[src/rtl/midi_pkg.sv]
// -----------------------------------------------------------------------------
// midi_pkg
// Shared definitions for the MIDI IN receive path:
//   - MIDI status byte constants
//   - midi_data_len(): number of data bytes that follow a channel status byte
//   - midi_byte_class(): coarse classification of a received byte
//   - rx_state_t: byte receiver FSM states
// -----------------------------------------------------------------------------
package midi_pkg;

    localparam logic [7:0] MIDI_CC      = 8'hB0;
    localparam logic [7:0] MIDI_PC      = 8'hC0;
    localparam logic [7:0] MIDI_NOTE_ON = 8'h90;
    localparam logic [7:0] MIDI_SYSEX   = 8'hF0;
    localparam logic [7:0] MIDI_EOX     = 8'hF7;

    typedef enum logic [2:0] {
        IDLE      = 3'd0,
        START     = 3'd1,
        DATA      = 3'd2,
        STOP      = 3'd3,
        WAIT_HIGH = 3'd4
    } rx_state_t;

    // Data bytes (0x00-0x7F), channel status (0x80-0xEF),
    // system common / SysEx (0xF0-0xF7), real-time (0xF8-0xFF).
    typedef enum logic [1:0] {
        BC_DATA = 2'd0,
        BC_CHAN = 2'd1,
        BC_SYS  = 2'd2,
        BC_RT   = 2'd3
    } byte_class_t;

    // Program change (0xCn) and channel pressure (0xDn) carry one data byte.
    function automatic logic [1:0] midi_data_len(input logic [7:0] status);
        case (status[7:4])
            4'hC, 4'hD: return 2'd1;
            default:    return 2'd2;
        endcase
    endfunction

    function automatic byte_class_t midi_byte_class(input logic [7:0] b);
        if (b[7] == 1'b0) begin
            return BC_DATA;
        end else if (b[7:4] != 4'hF) begin
            return BC_CHAN;
        end else if (b[3] == 1'b1) begin
            return BC_RT;
        end else begin
            return BC_SYS;
        end
    endfunction

endpackage

[src/rtl/midi_uart_rx.sv]
// -----------------------------------------------------------------------------
// midi_uart_rx
// 8N1 serial byte receiver with a 2-flop input synchronizer.
//   clk        system clock
//   rst        asynchronous reset, active-low
//   rx         asynchronous serial line, idle high
//   byte_valid one-cycle strobe, byte_data holds the received byte
//   byte_data  last good byte
//   frame_err  one-cycle strobe, stop bit sampled low (byte discarded)
// Bits are sampled mid-bit: the start bit is re-checked half a bit after the
// falling edge, then every BAUD_CNT cycles.
// -----------------------------------------------------------------------------
module midi_uart_rx
    import midi_pkg::*;
#(
    parameter int BAUD_CNT = 3200
) (
    input  logic       clk,
    input  logic       rst,
    input  logic       rx,
    output logic       byte_valid,
    output logic [7:0] byte_data,
    output logic       frame_err
);

    localparam int CW = $clog2(BAUD_CNT);
    localparam logic [CW-1:0] HALF_LOAD = CW'(BAUD_CNT / 2 - 1);
    localparam logic [CW-1:0] FULL_LOAD = CW'(BAUD_CNT - 1);
    localparam logic [CW-1:0] CNT_ZERO  = CW'(0);
    localparam logic [CW-1:0] CNT_ONE   = CW'(1);

    logic            sync1_r;
    logic            rx_s;
    rx_state_t       state_r;
    logic [CW-1:0]   cnt_r;
    logic [2:0]      bit_r;
    logic [7:0]      shift_r;

    // Two-stage synchronizer; resets to the idle (high) line level.
    always_ff @(posedge clk or negedge rst) begin
        if (!rst) begin
            sync1_r <= 1'b1;
            rx_s    <= 1'b1;
        end else begin
            sync1_r <= rx;
            rx_s    <= sync1_r;
        end
    end

    // Byte receiver FSM with registered strobes.
    always_ff @(posedge clk or negedge rst) begin
        if (!rst) begin
            state_r    <= IDLE;
            cnt_r      <= CNT_ZERO;
            bit_r      <= 3'd0;
            shift_r    <= 8'h00;
            byte_valid <= 1'b0;
            byte_data  <= 8'h00;
            frame_err  <= 1'b0;
        end else begin
            byte_valid <= 1'b0;
            frame_err  <= 1'b0;
            case (state_r)
                IDLE: begin
                    if (!rx_s) begin
                        cnt_r   <= HALF_LOAD;
                        state_r <= START;
                    end
                end
                START: begin
                    if (cnt_r == CNT_ZERO) begin
                        if (rx_s) begin
                            // Line back high at mid start bit: glitch.
                            state_r <= IDLE;
                        end else begin
                            cnt_r   <= FULL_LOAD;
                            bit_r   <= 3'd0;
                            state_r <= DATA;
                        end
                    end else begin
                        cnt_r <= cnt_r - CNT_ONE;
                    end
                end
                DATA: begin
                    if (cnt_r == CNT_ZERO) begin
                        shift_r <= {rx_s, shift_r[7:1]};   // LSB first
                        cnt_r   <= FULL_LOAD;
                        if (bit_r == 3'd7) begin
                            state_r <= STOP;
                        end else begin
                            bit_r <= bit_r + 3'd1;
                        end
                    end else begin
                        cnt_r <= cnt_r - CNT_ONE;
                    end
                end
                STOP: begin
                    if (cnt_r == CNT_ZERO) begin
                        if (rx_s) begin
                            byte_valid <= 1'b1;
                            byte_data  <= shift_r;
                            state_r    <= IDLE;
                        end else begin
                            // Low stop bit: wait for the line to recover so a
                            // held-low line is not mistaken for a new start.
                            frame_err <= 1'b1;
                            state_r   <= WAIT_HIGH;
                        end
                    end else begin
                        cnt_r <= cnt_r - CNT_ONE;
                    end
                end
                WAIT_HIGH: begin
                    if (rx_s) begin
                        state_r <= IDLE;
                    end
                end
                default: begin
                    state_r <= IDLE;
                end
            endcase
        end
    end

endmodule

[src/rtl/midi_rx_parser.sv]
// -----------------------------------------------------------------------------
// midi_rx_parser
// MIDI IN receiver: serial line to complete channel messages.
//   clk        system clock
//   rst        asynchronous reset, active-low
//   midi_rx    asynchronous serial MIDI line, idle high
//   msg_valid  one-cycle strobe, msg_* carry a complete channel message
//   msg_status status byte 0x80-0xEF
//   msg_data1  first data byte
//   msg_data2  second data byte (0x00 for one-data-byte messages)
//   msg_len    number of data bytes (1 or 2)
//   frame_err  one-cycle strobe, a byte arrived with a low stop bit
// Running status is kept across messages; real-time bytes are transparent;
// system bytes cancel running status so SysEx payload is dropped.
// -----------------------------------------------------------------------------
module midi_rx_parser
    import midi_pkg::*;
#(
    parameter int BAUD_CNT = 3200
) (
    input  logic       clk,
    input  logic       rst,
    input  logic       midi_rx,
    output logic       msg_valid,
    output logic [7:0] msg_status,
    output logic [7:0] msg_data1,
    output logic [7:0] msg_data2,
    output logic [1:0] msg_len,
    output logic       frame_err
);

    logic       byte_valid_s;
    logic [7:0] byte_data_s;
    logic       frame_err_s;

    logic [7:0] run_status_r;
    logic       have_status_r;
    logic       have_d1_r;
    logic [7:0] d1_r;

    midi_uart_rx #(
        .BAUD_CNT (BAUD_CNT)
    ) u_uart (
        .clk        (clk),
        .rst        (rst),
        .rx         (midi_rx),
        .byte_valid (byte_valid_s),
        .byte_data  (byte_data_s),
        .frame_err  (frame_err_s)
    );

    // The receiver's strobe is already registered.
    assign frame_err = frame_err_s;

    // Running-status message assembler with registered message outputs.
    always_ff @(posedge clk or negedge rst) begin
        if (!rst) begin
            run_status_r  <= 8'h00;
            have_status_r <= 1'b0;
            have_d1_r     <= 1'b0;
            d1_r          <= 8'h00;
            msg_valid     <= 1'b0;
            msg_status    <= 8'h00;
            msg_data1     <= 8'h00;
            msg_data2     <= 8'h00;
            msg_len       <= 2'd0;
        end else begin
            msg_valid <= 1'b0;
            if (frame_err_s) begin
                // A corrupted byte breaks the current message only.
                have_d1_r <= 1'b0;
            end else if (byte_valid_s) begin
                case (midi_byte_class(byte_data_s))
                    BC_CHAN: begin
                        run_status_r  <= byte_data_s;
                        have_status_r <= 1'b1;
                        have_d1_r     <= 1'b0;
                    end
                    BC_SYS: begin
                        have_status_r <= 1'b0;
                        have_d1_r     <= 1'b0;
                    end
                    BC_DATA: begin
                        if (!have_status_r) begin
                            have_d1_r <= 1'b0;
                        end else if (have_d1_r) begin
                            msg_valid  <= 1'b1;
                            msg_status <= run_status_r;
                            msg_data1  <= d1_r;
                            msg_data2  <= byte_data_s;
                            msg_len    <= 2'd2;
                            have_d1_r  <= 1'b0;
                        end else if (midi_data_len(run_status_r) == 2'd1) begin
                            msg_valid  <= 1'b1;
                            msg_status <= run_status_r;
                            msg_data1  <= byte_data_s;
                            msg_data2  <= 8'h00;
                            msg_len    <= 2'd1;
                        end else begin
                            d1_r      <= byte_data_s;
                            have_d1_r <= 1'b1;
                        end
                    end
                    default: begin
                        // Real-time: no effect on parser state.
                        have_d1_r <= have_d1_r;
                    end
                endcase
            end else begin
                have_d1_r <= have_d1_r;
            end
        end
    end

endmodule

[config.mk]
export PLATFORM = asap7
export DESIGN_NAME = midi_rx_parser
export DESIGN_NICKNAME = d
export VERILOG_FILES = /design/src/rtl/midi_pkg.sv /design/src/rtl/midi_uart_rx.sv /design/src/rtl/midi_rx_parser.sv
export SDC_FILE = /design/constraint.sdc
export NUM_CORES = 1
export LEC_CHECK = 0
export BUFFER_PORTS_ARGS = -buffer_cell BUFx2_ASAP7_75t_R
export CORE_MARGIN = 1.5
export CORE_UTILIZATION = 45
export CORNER = WC
export DETAILED_ROUTE_END_ITERATION = 10
export PLACE_DENSITY = 0.66
export RECOVER_POWER = 50
export SETUP_SLACK_MARGIN = 10.0
export SLEW_MARGIN = 20
export SYNTH_ARGS = -nofsm -noshare
export SYNTH_HDL_FRONTEND = slang
export SYNTH_SLANG_ARGS = --single-unit
[constraint.sdc]
# times in ps, capacitances in fF
create_clock -name clk -period 640 [get_ports clk]
set_input_delay 32 -clock clk [delete_from_list [all_inputs] [get_ports clk]]
set_output_delay 32 -clock clk [all_outputs]
set_load 0.5 [all_outputs]
* Word level (Yosys, flattened, before mapping)
Cells that the tools add are included.
Cells by class: equality and inequality tests 21, add/subtract/negate cells 2, bitwise gates (word level) 3, reductions and logical operators 21, mux-type cells 58
Operators by type and width (count):
- two-way mux 12 bit | 5
- two-way mux 8 bit | 6
- one-hot mux 12 bit (4 select lines) | 1
- two-way mux 3 bit | 11
- two-way mux 2 bit | 13
- two-way mux 1 bit | 18
- one-hot mux 3 bit (5 select lines) | 1
- logical NOT 12 bit | 1
- AND reduction 6 bit | 2
- subtractor 12 x 1 -> 12 bit (second input constant) | 1
- != test 2 x 1 -> 1 bit (second input constant) | 5
- AND reduction 5 bit | 2
- AND reduction 3 bit | 3
- equality test 4 bit (second input constant) | 2
- != test 2 bit (second input constant) | 4
- nonzero test 2 bit | 4
- equality test 3 x 2 -> 1 bit (second input constant) | 2
- equality test 3 bit (second input constant) | 2
- one-hot mux 3 bit (2 select lines) | 1
- equality test 2 x 1 -> 1 bit (second input constant) | 2
- != test 4 bit (second input constant) | 1
- one-hot mux 1 bit (2 select lines) | 2
- AND reduction 2 bit | 2
- AND reduction 4 bit | 1
- other kinds (10) | 13
Word-level totals: bits in registers 83, output and inout bits 28

* Logic depth before layout (Yosys ltp)
Gate-level depths: netlist of run 1.
depth after elaboration 16, depth in mapped cells 8, mapped depth without buffers 6

* By module
From an unflattened synthesis of run 1, not the netlist that was laid out.
Unflattened totals: cells, all modules 378, area total of the unflattened synthesis 58.262 um2
By module, submodules not included:
- midi_rx_parser | cells an instance 183, instances 1, area each 29.408 um2, seq. area each 17.059 um2
- midi_uart_rx | cells an instance 195, instances 1, area each 28.854 um2, seq. area each 14.405 um2

* Worst setup path before layout of run 1
Ideal clock, no wire load.
kind register to register, start register u_uart.cnt_r[1], end register u_uart.bit_r[2], path buffers 0, path slack 196.1 ps, period minus slack after synthesis 443.9 ps, cell stages (with the launch flop) 6, arrival time 410.8 ps, library setup time 33.1 ps, data required time 606.9 ps, cell sequence DFFASRHQNx1 AND4x2 AND5x2 AND4x2 AND5x2 OR3x2
On the way: longest elaborated chain between the ends 3, elaborated cells between the ends (all ways) 4, classes of those cells 2 x eq/ne; 2 x reduce/logical
Ends and longest elaborated chain:
- start, declared | line midi_uart_rx.sv:35 | logic [CW-1:0] cnt_r;
- start signal, assigned | line midi_uart_rx.sv:81 | cnt_r <= cnt_r - CNT_ONE;
- start signal, assigned | line midi_uart_rx.sv:94 | cnt_r <= cnt_r - CNT_ONE;
- start signal, assigned | line midi_uart_rx.sv:110 | cnt_r <= cnt_r - CNT_ONE;
- logical NOT 12 bit (*) | line midi_uart_rx.sv:71, midi_uart_rx.sv:85
- != test 2 x 1 -> 1 bit (no source line)
- AND reduction 5 bit (no source line) (*)
- end signal, assigned | line midi_uart_rx.sv:91 | bit_r <= bit_r + 3'd1;
- end, declared | line midi_uart_rx.sv:36 | logic [2:0] bit_r;
Every way passes the cells marked *; elsewhere a longest branch is shown, timed or not. A chain may end at the register's enable or synchronous reset.

* Worst setup path in the final report of run 1
start register u_uart.cnt_r[0], end register u_uart.shift_r[1]
On the way: longest elaborated chain between the ends 2
Ends and longest elaborated chain:
- logical NOT 12 bit | line midi_uart_rx.sv:85 | if (cnt_r == CNT_ZERO) begin
- AND reduction 2 bit (no source line)
- end signal, assigned | line midi_uart_rx.sv:86 | shift_r <= {rx_s, shift_r[7:1]};
- end, declared | line midi_uart_rx.sv:37 | logic [7:0] shift_r;
No other way between the ends.

==> results_tabular.tex, run 1 <==
\begin{tabular}{lr}
\hline
Metric & Value \\
\hline
\multicolumn{2}{l}{\textbf{Run status}} \\
Outcome & finished clean \\
\multicolumn{2}{l}{\textbf{Floorplanning}} \\
Site Rows & 41 \\
Die Wd & 14.4 um \\
Total core area & 126 um\^{}2 \\
Die height & 14.4 um \\
Top-level port count & 31 \\
Initial core utilization & 0.466 \\
Die area & between 200 and 250 um\^{}2 \\
\multicolumn{2}{l}{\textbf{Placement}} \\
Area of placed instances & 65.2 um\^{}2 \\
Final GP Congestion & $\sim$0.5 \\
Number of buffers inserted by port buffering & 30 \\
Number of placed cells counting well taps & 561 \\
Detailed-placement wirelength estimate & 692 um \\
\multicolumn{2}{l}{\textbf{Timing}} \\
Final number of hold-violating endpoints & 0 \\
Clock period minus final worst setup slack & 508 ps \\
Number of setup violations in the final report & 0 \\
Fin. max-slew vios & 0 \\
Sum Neg Setup Slack & 0 ps \\
Max\_slew headroom & 0.0964 \\
Slew at the pin with the worst max-slew slack & between 200 and 300 ps \\
Peak clock frequency supported by timing & 1970 MHz \\
Worst-case clock skew & 7.19 ps \\
RSZ-0062 raised after global routing & no \\
Final Cycle Share & 0.794 \\
\multicolumn{2}{l}{\textbf{Cells and area}} \\
NumNets Final & 503 \\
Number of cells in the finished layout apart from fillers & 587 \\
Number of diodes & 0 \\
Area Overhead vs Synth & 15.2\% \\
Fraction of final layout cells sized beyond drive strength 1 & 0.261 \\
Area of all placed cells without fillers & about 68 um\^{}2 \\
\multicolumn{2}{l}{\textbf{Pwr}} \\
Overall power & 0.155 mW \\
Power per cell area & 2290 nW/um\^{}2 \\
Maximum vdd drop & between 0.001 and 0.0015 V \\
Static leakage & between 700 and 800 nW \\
\multicolumn{2}{l}{\textbf{Worst setup path}} \\
Worst setup EP type & flip-flop \\
List of cells traversed by the critical path & AND5x1, AND2x2, AND4x1, NAND2x1, AOI21x1 \\
Startpoint-to-endpoint class of the critical path & reg -> reg \\
Number of cells on the worst reg-to-reg path & 5 \\
Kind of start point of the critical path & flip-flop \\
Max Fanout on Critical Path & 12 \\
Worst stage delay on the critical path & $\sim$130 ps \\
Slowest library cell on the worst path & DFFASRHQNx1\_ASAP7\_75t\_R \\
Worst path required time & 700 ps \\
Data arrival time of the critical path & 568 ps \\
\multicolumn{2}{l}{\textbf{Yosys}} \\
Proportion of synthesized flip-flops having asynchronous set or reset & 1.00 \\
Warnings, synthesis & 1 \\
Most frequently used cell type in the post-synthesis netlist & DFFASRHQNx1\_ASAP7\_75t\_R \\
Post-Syn Instances & between 300 and 400 \\
Top cells by area, synth & DFFASRHQNx1\_ASAP7\_75t\_R 53\%, NAND2x1\_ASAP7\_75t\_R 7.6\%, OA21x2\_ASAP7\_75t\_R 6.9\% \\
Area leader, netlist & DFFASRHQNx1\_ASAP7\_75t\_R \\
Average cell area after synthesis & 0.151 um\^{}2 \\
Number of library cell types mapped by synthesis & 33 \\
Top post-synthesis cells by count & 83 x DFFASRHQNx1\_ASAP7\_75t\_R, 60 x INVx1\_ASAP7\_75t\_R, 51 x NAND2x1\_ASAP7\_75t\_R, 40 x OA21x2\_ASAP7\_75t\_R, 20 x AO21x1\_ASAP7\_75t\_R \\
Share of the yosys chip area belonging to registers & 0.535 \\
Primary flip-flop cell chosen by synthesis mapping & DFFASRHQNx1\_ASAP7\_75t\_R \\
Post-synthesis register bit count & 83 \\
Portion of synthesized cell area occupied by the leading cell type & 0.535 \\
Synthesized cell area & 58.8 um\^{}2 \\
\multicolumn{2}{l}{\textbf{Drt}} \\
Detailed Routing Iterations Pass 1 & 3 \\
DRC errors left & 0 \\
Number of nets with antenna violations after routing & 0 \\
DRT Wirelength & 998 um \\
Average wire per standard cell & around 1.7 um \\
Vias & 3863 \\
Ratio of routed vias to standard cells & 6.58 \\
First-iteration detailed-routing DRC count & 94 \\
\multicolumn{2}{l}{\textbf{CTS}} \\
Clock root buffer & BUFx4\_ASAP7\_75t\_R \\
Number of H-tree levels & 3 \\
Number of buffers added by the clock tree synthesis step & 9 \\
Maximum clock insertion buffer count & 2 \\
Post-CTS setup buffers & 0 \\
Sink Count & 83 \\
Skew-Pair Late Insertion Delay & 95 ps \\
Clock input transition at the sequential cells of the worst setup and hold paths & 39 ps \\
CTS tree & built \\
\multicolumn{2}{l}{\textbf{GRT}} \\
Total global routing track utilization & 0.0613 \\
Final global-route overflow total & 0 \\
M3 Track Usage GR & 0.123 \\
GRT M2 Usage & 0.140 \\
M4 demand-to-capacity share in global routing & 0.0146 \\
Highest-utilization routing layer at the global route stage & M2 \\
Maximum number of pins on one net before global-route repair & 46 \\
Via count of the first global-routing pass & 3492 \\
First-pass GRT wire length & 1.68 mm \\
\multicolumn{2}{l}{\textbf{Min path}} \\
Worst hold stages & 4 \\
Hold Crit Class & in -> reg \\
\multicolumn{2}{l}{\textbf{Flow run}} \\
Max Cap Viol & 0 \\
\hline
\end{tabular}
timing repair:
action | in CTS | in global routing
hold buffers | 8 | 0
resized for setup | 0 | 0
hold endpoints to repair | 39 | 0
worst max-delay path: cells and delay by family, from the launching register on:
family             cells  cell delay (ps)
AOI/OAI and AO/OA      1               30
and+or+nand+nor        4              312
DFF                    1              129
sequential cells by signal (all words and copies together), names as in the netlist, 3 cells and up:
name / cells
u_uart.cnt_r: 12
d1_r: 8
msg_data1: 8
msg_data2: 8
msg_status: 8
run_status_r: 8
u_uart.byte_data: 8
u_uart.shift_r: 8
u_uart.bit_r: 3
u_uart.state_r: 3
where the power goes:
part           switching, mW  internal (mW)
logic                0.00550       0.000950
registers           0.000240         0.0682
clock network         0.0425         0.0369
total                 0.0483          0.106
worst paths after layout:
check                           slack, ps                 to       startpoint
worst min register to register         64        u_uart.rx_s   u_uart.sync1_r
max in group asynchronous             415  u_uart.state_r[0]              rst
min in group asynchronous              17     u_uart.sync1_r              rst
worst min-delay path                   13     u_uart.sync1_r          midi_rx
worst max register to register        132  u_uart.shift_r[1]  u_uart.cnt_r[0]
worst max-delay path                  132  u_uart.shift_r[1]  u_uart.cnt_r[0]
per-stage QoR:
step / hold WS [ps] / worst slack [ps] / util
floorplan: -10.8 / 196 / -
global placement: 39.1 / 151 / 0.515
detailed placement: 39.0 / 143 / 0.517
CTS: 7.82 / 135 / 0.536
global route: 5.36 / 116 / 0.537
finish: 12.6 / 132 / 0.537
routing by layer:
layer / wire [um] / up-vias
M7: 0 / -
M6: 0 / 0
M5: 25 / 0
M4: 64 / 26
M3: 509 / 184
M2: 399 / 2207
M1: - / 1446
cell usage in the layout, fill, tap and decap left out, drive strengths merged:
cell type	instances
AND5	4
AO32	10
AND3	17
OAI21	5
OA31	1
BUF	55
AOI21	11
AO21	22
NAND2	51
NOR2	4
TIEHI	83
OA22	2
OR2	2
AO221	1
OA21	40
AND2	5
INV	66
DFFASRHQN	83
OR5	1
OR4	4
OR3	6
OA211	11
AND4	15
AOI22	4
OAI22	1
XOR2	1
cells by family (layout without fill, tap and decap cells):
logic type	after synthesis	after routing	synth area share
AND/OR/NAND/NOR	109	109	0.179
AO/OA/AOI/OAI	108	108	0.200
buffers and inverters	88	121	0.0830
flip-flops	83	83	0.535
other	1	83	0.000743
XOR/XNOR	1	1	0.00273
final cells by class:
class | count | area, um^2
Fill cell | 656 | 58.4
Inverter | 62 | 2.74
Clock inverter | 4 | 0.365
Clock buffer | 12 | 1.50
Sequential cell | 83 | 31.5
Multi-Input combinational cell | 218 | 22.4
Tap cell | 82 | 2.39
Timing Repair Buffer | 43 | 3.22
Tie cell | 83 | 3.63
No activity file was read; power rests on OpenSTA's default activity.
==> run 2: changes to the inputs <==
- clock period: 640 -> 520 ps (I/O delays scaled with it)
==> results_tabular.tex, run 2 (synthesis results as in run 1) <==
\begin{tabular}{lr}
\hline
Metric & Value \\
\hline
\multicolumn{2}{l}{\textbf{Worst setup path}} \\
Worst setup EP type & flip-flop \\
Max Fanout on Critical Path & 25 (+13) \\
Startpoint-to-endpoint class of the critical path & reg -> reg \\
Kind of start point of the critical path & flip-flop \\
Worst path required time & 588 ps (-112 ps) \\
Data arrival time of the critical path & 549 ps (-20 ps) \\
Worst stage delay on the critical path & 118 ps (-11 ps) \\
Slowest library cell on the worst path & DFFASRHQNx1\_ASAP7\_75t\_R \\
List of cells traversed by the critical path & INVx2, OR4x1, OR2x2, INVx2, OA211x2, AO21x1 \\
Dominant cell type by count on the critical path & INVx2\_ASAP7\_75t\_R \\
\multicolumn{2}{l}{\textbf{GRT}} \\
Maximum number of pins on one net before global-route repair & 42 (-8.7\%) \\
First-pass GRT wire length & 1.69 mm (+0.42\%) \\
Final global-route overflow total & 0 (unchanged) \\
Total global routing track utilization & 0.0619 (+0.000669) \\
Via count of the first global-routing pass & 3448 (-1.3\%) \\
\multicolumn{2}{l}{\textbf{Cells and area}} \\
Number of cells in the finished layout apart from fillers & 593 (+1.0\%) \\
NumNets Final & 509 (+1.2\%) \\
Multi-input logic area & 22.4 um\^{}2 (unchanged) \\
Utilization of the core after routing & 0.538 (+0.000809) \\
Sequential cell area & 31.5 um\^{}2 (unchanged) \\
Number of diodes & 0 (unchanged) \\
Most frequent cells in the layout & 83 x DFFASRHQNx1\_ASAP7\_75t\_R, 83 x TIEHIx1\_ASAP7\_75t\_R, 60 x INVx1\_ASAP7\_75t\_R \\
Total of fill cells in the finished design & 698 (+6.4\%) \\
Register containing the most flip-flops in the final layout & u\_uart.cnt\_r \\
Max FFs per register & 12 (unchanged) \\
Area Overhead vs Synth & 15.3\% \\
Fraction of final layout cells sized beyond drive strength 1 & 0.270 (+0.00867) \\
\multicolumn{2}{l}{\textbf{Drt}} \\
Number of nets with antenna violations after routing & 0 (unchanged) \\
DRC errors left & 0 (unchanged) \\
Ratio of routed vias to standard cells & 6.53 (-0.81\%) \\
Detailed Routing Iterations Pass 1 & 2 (-1) \\
M3 routed wirelength & 535 um (+5.1\%) \\
Length of routed M4 wiring & 58 um (-9.4\%) \\
Vias & 3871 (+0.21\%) \\
Average wire per standard cell & 1.76 um (+3.3\%) \\
DRT M2 WL & 419 um (+5.0\%) \\
First-iteration detailed-routing DRC count & 175 (+86\%) \\
DRT Wirelength & 1.04 mm (+4.3\%) \\
\multicolumn{2}{l}{\textbf{Floorplanning}} \\
Site Rows & 41 (unchanged) \\
Die height & 14.4 um (unchanged) \\
Top-level port count & 31 (unchanged) \\
Initial core utilization & 0.466 (unchanged) \\
Die Wd & 14.4 um (unchanged) \\
Total core area & 126 um\^{}2 (unchanged) \\
Die area & 208 um\^{}2 (unchanged) \\
\multicolumn{2}{l}{\textbf{Timing}} \\
Final Cycle Share & 0.924 (+0.130) \\
RSZ-0062 raised after global routing & no \\
Slew at the pin with the worst max-slew slack & 289 ps (-0.603 ps) \\
Final number of hold-violating endpoints & 0 (unchanged) \\
Peak clock frequency supported by timing & 2080 MHz (+5.8\%) \\
Clock period minus final worst setup slack & 480 ps (-27.9 ps) \\
Max\_slew headroom & 0.0983 (+0.00189) \\
Worst-case clock skew & 6.51 ps (-0.679 ps) \\
Sum Neg Setup Slack & 0 ps (unchanged) \\
Fin. max-slew vios & 0 (unchanged) \\
Number of setup violations in the final report & 0 (unchanged) \\
\multicolumn{2}{l}{\textbf{Pwr}} \\
Power per cell area & 2600 nW/um\^{}2 (+13\%) \\
Static leakage & 739 nW (+0.95\%) \\
Maximum vdd drop & 0.00111 V (+5.2\%) \\
\multicolumn{2}{l}{\textbf{CTS}} \\
Skew-Pair Late Insertion Delay & 94 ps (about the same) \\
Clock root buffer & BUFx4\_ASAP7\_75t\_R \\
Maximum clock insertion buffer count & 2 (unchanged) \\
Number of H-tree levels & 3 (unchanged) \\
Post-CTS Hold Buffers & 8 (unchanged) \\
CTS tree & built \\
Clock input transition at the sequential cells of the worst setup and hold paths & 39 ps (about the same) \\
Sink Count & 83 (unchanged) \\
Number of buffers added by the clock tree synthesis step & 9 (unchanged) \\
Post-CTS setup buffers & 0 (unchanged) \\
\multicolumn{2}{l}{\textbf{Placement}} \\
Number of placed cells counting well taps & 568 (+1.2\%) \\
Detailed-placement wirelength estimate & 719 um (+3.9\%) \\
Final GP Congestion & 0.506 (+0.50\%) \\
Number of buffers inserted by port buffering & 30 (unchanged) \\
\multicolumn{2}{l}{\textbf{Flow run}} \\
Max Cap Viol & 0 (unchanged) \\
\multicolumn{2}{l}{\textbf{Run status}} \\
Outcome & finished clean \\
\multicolumn{2}{l}{\textbf{Min path}} \\
Hold Crit Class & in -> async \\
\hline
\end{tabular}
## run 2: worst max-delay path, delay by kind of cell (launching register included)
family                 cells  cell delay [ps]
buffers and inverters      2              110
AND/OR/NAND/NOR            2              133
AO/OA/AOI/OAI              2               89
flip-flops                 1              118
## run 2: metal layers
| layer | part of all wire | GRT usage |
|---|---|---|
| M2 | 0.40 | 0.140 |
| M3 | 0.51 | 0.127 |
| M4 | 0.056 | 0.0133 |
| M5 | 0.027 | 0.0224 |
| M6 | 0 | 0 |
| M7 | 0 | 0 |
## run 2: layout make-up
class / count / area share
Sequential cell: 83 / 0.464
Multi-Input combinational cell: 218 / 0.331
Timing Repair Buffer: 49 / 0.0546
Tie cell: 83 / 0.0535
Inverter: 62 / 0.0404
Tap cell: 82 / 0.0352
Clock buffer: 10 / 0.0146
Clock inverter: 6 / 0.00731
## run 2: path summary, 6_finish.rpt
check	cells after the start	slack, ps	from	to
worst max-delay path	6	40	u_uart.frame_err	msg_data1[0]
worst min-delay path	5	10	rst	u_uart.rx_s
worst max register to register	6	40	u_uart.frame_err	msg_data1[0]
worst min register to register	1	64	u_uart.sync1_r	u_uart.rx_s
max in group asynchronous	5	363	rst	u_uart.shift_r[4]
min in group clk	5	34	midi_rx	u_uart.sync1_r
## run 2: stage by stage
stage / hold WS [ps] / power (mW) / setup WS (ps) / area (um^2)
finish: 9.70 / 0.176 / 39.5 / 67.9
global route: 8.99 / 0.183 / 24.3 / 67.9
CTS: 2.72 / 0.178 / 40.1 / 67.9
detailed placement: 33.0 / 0.0949 / 45.1 / 65.8
global placement: 33.1 / 0.0949 / 52.8 / 65.5
floorplan: -16.8 / 0.0914 / 76.1 / 62.4
## run 2: power by group
part,internal [mW],switching [mW],leakage [nW],total [mW]
Sequential,0.0840,0.000105,159,0.0842
Combinational,0.00116,0.00703,556,0.00874
Clock,0.0303,0.0528,23.6,0.0832
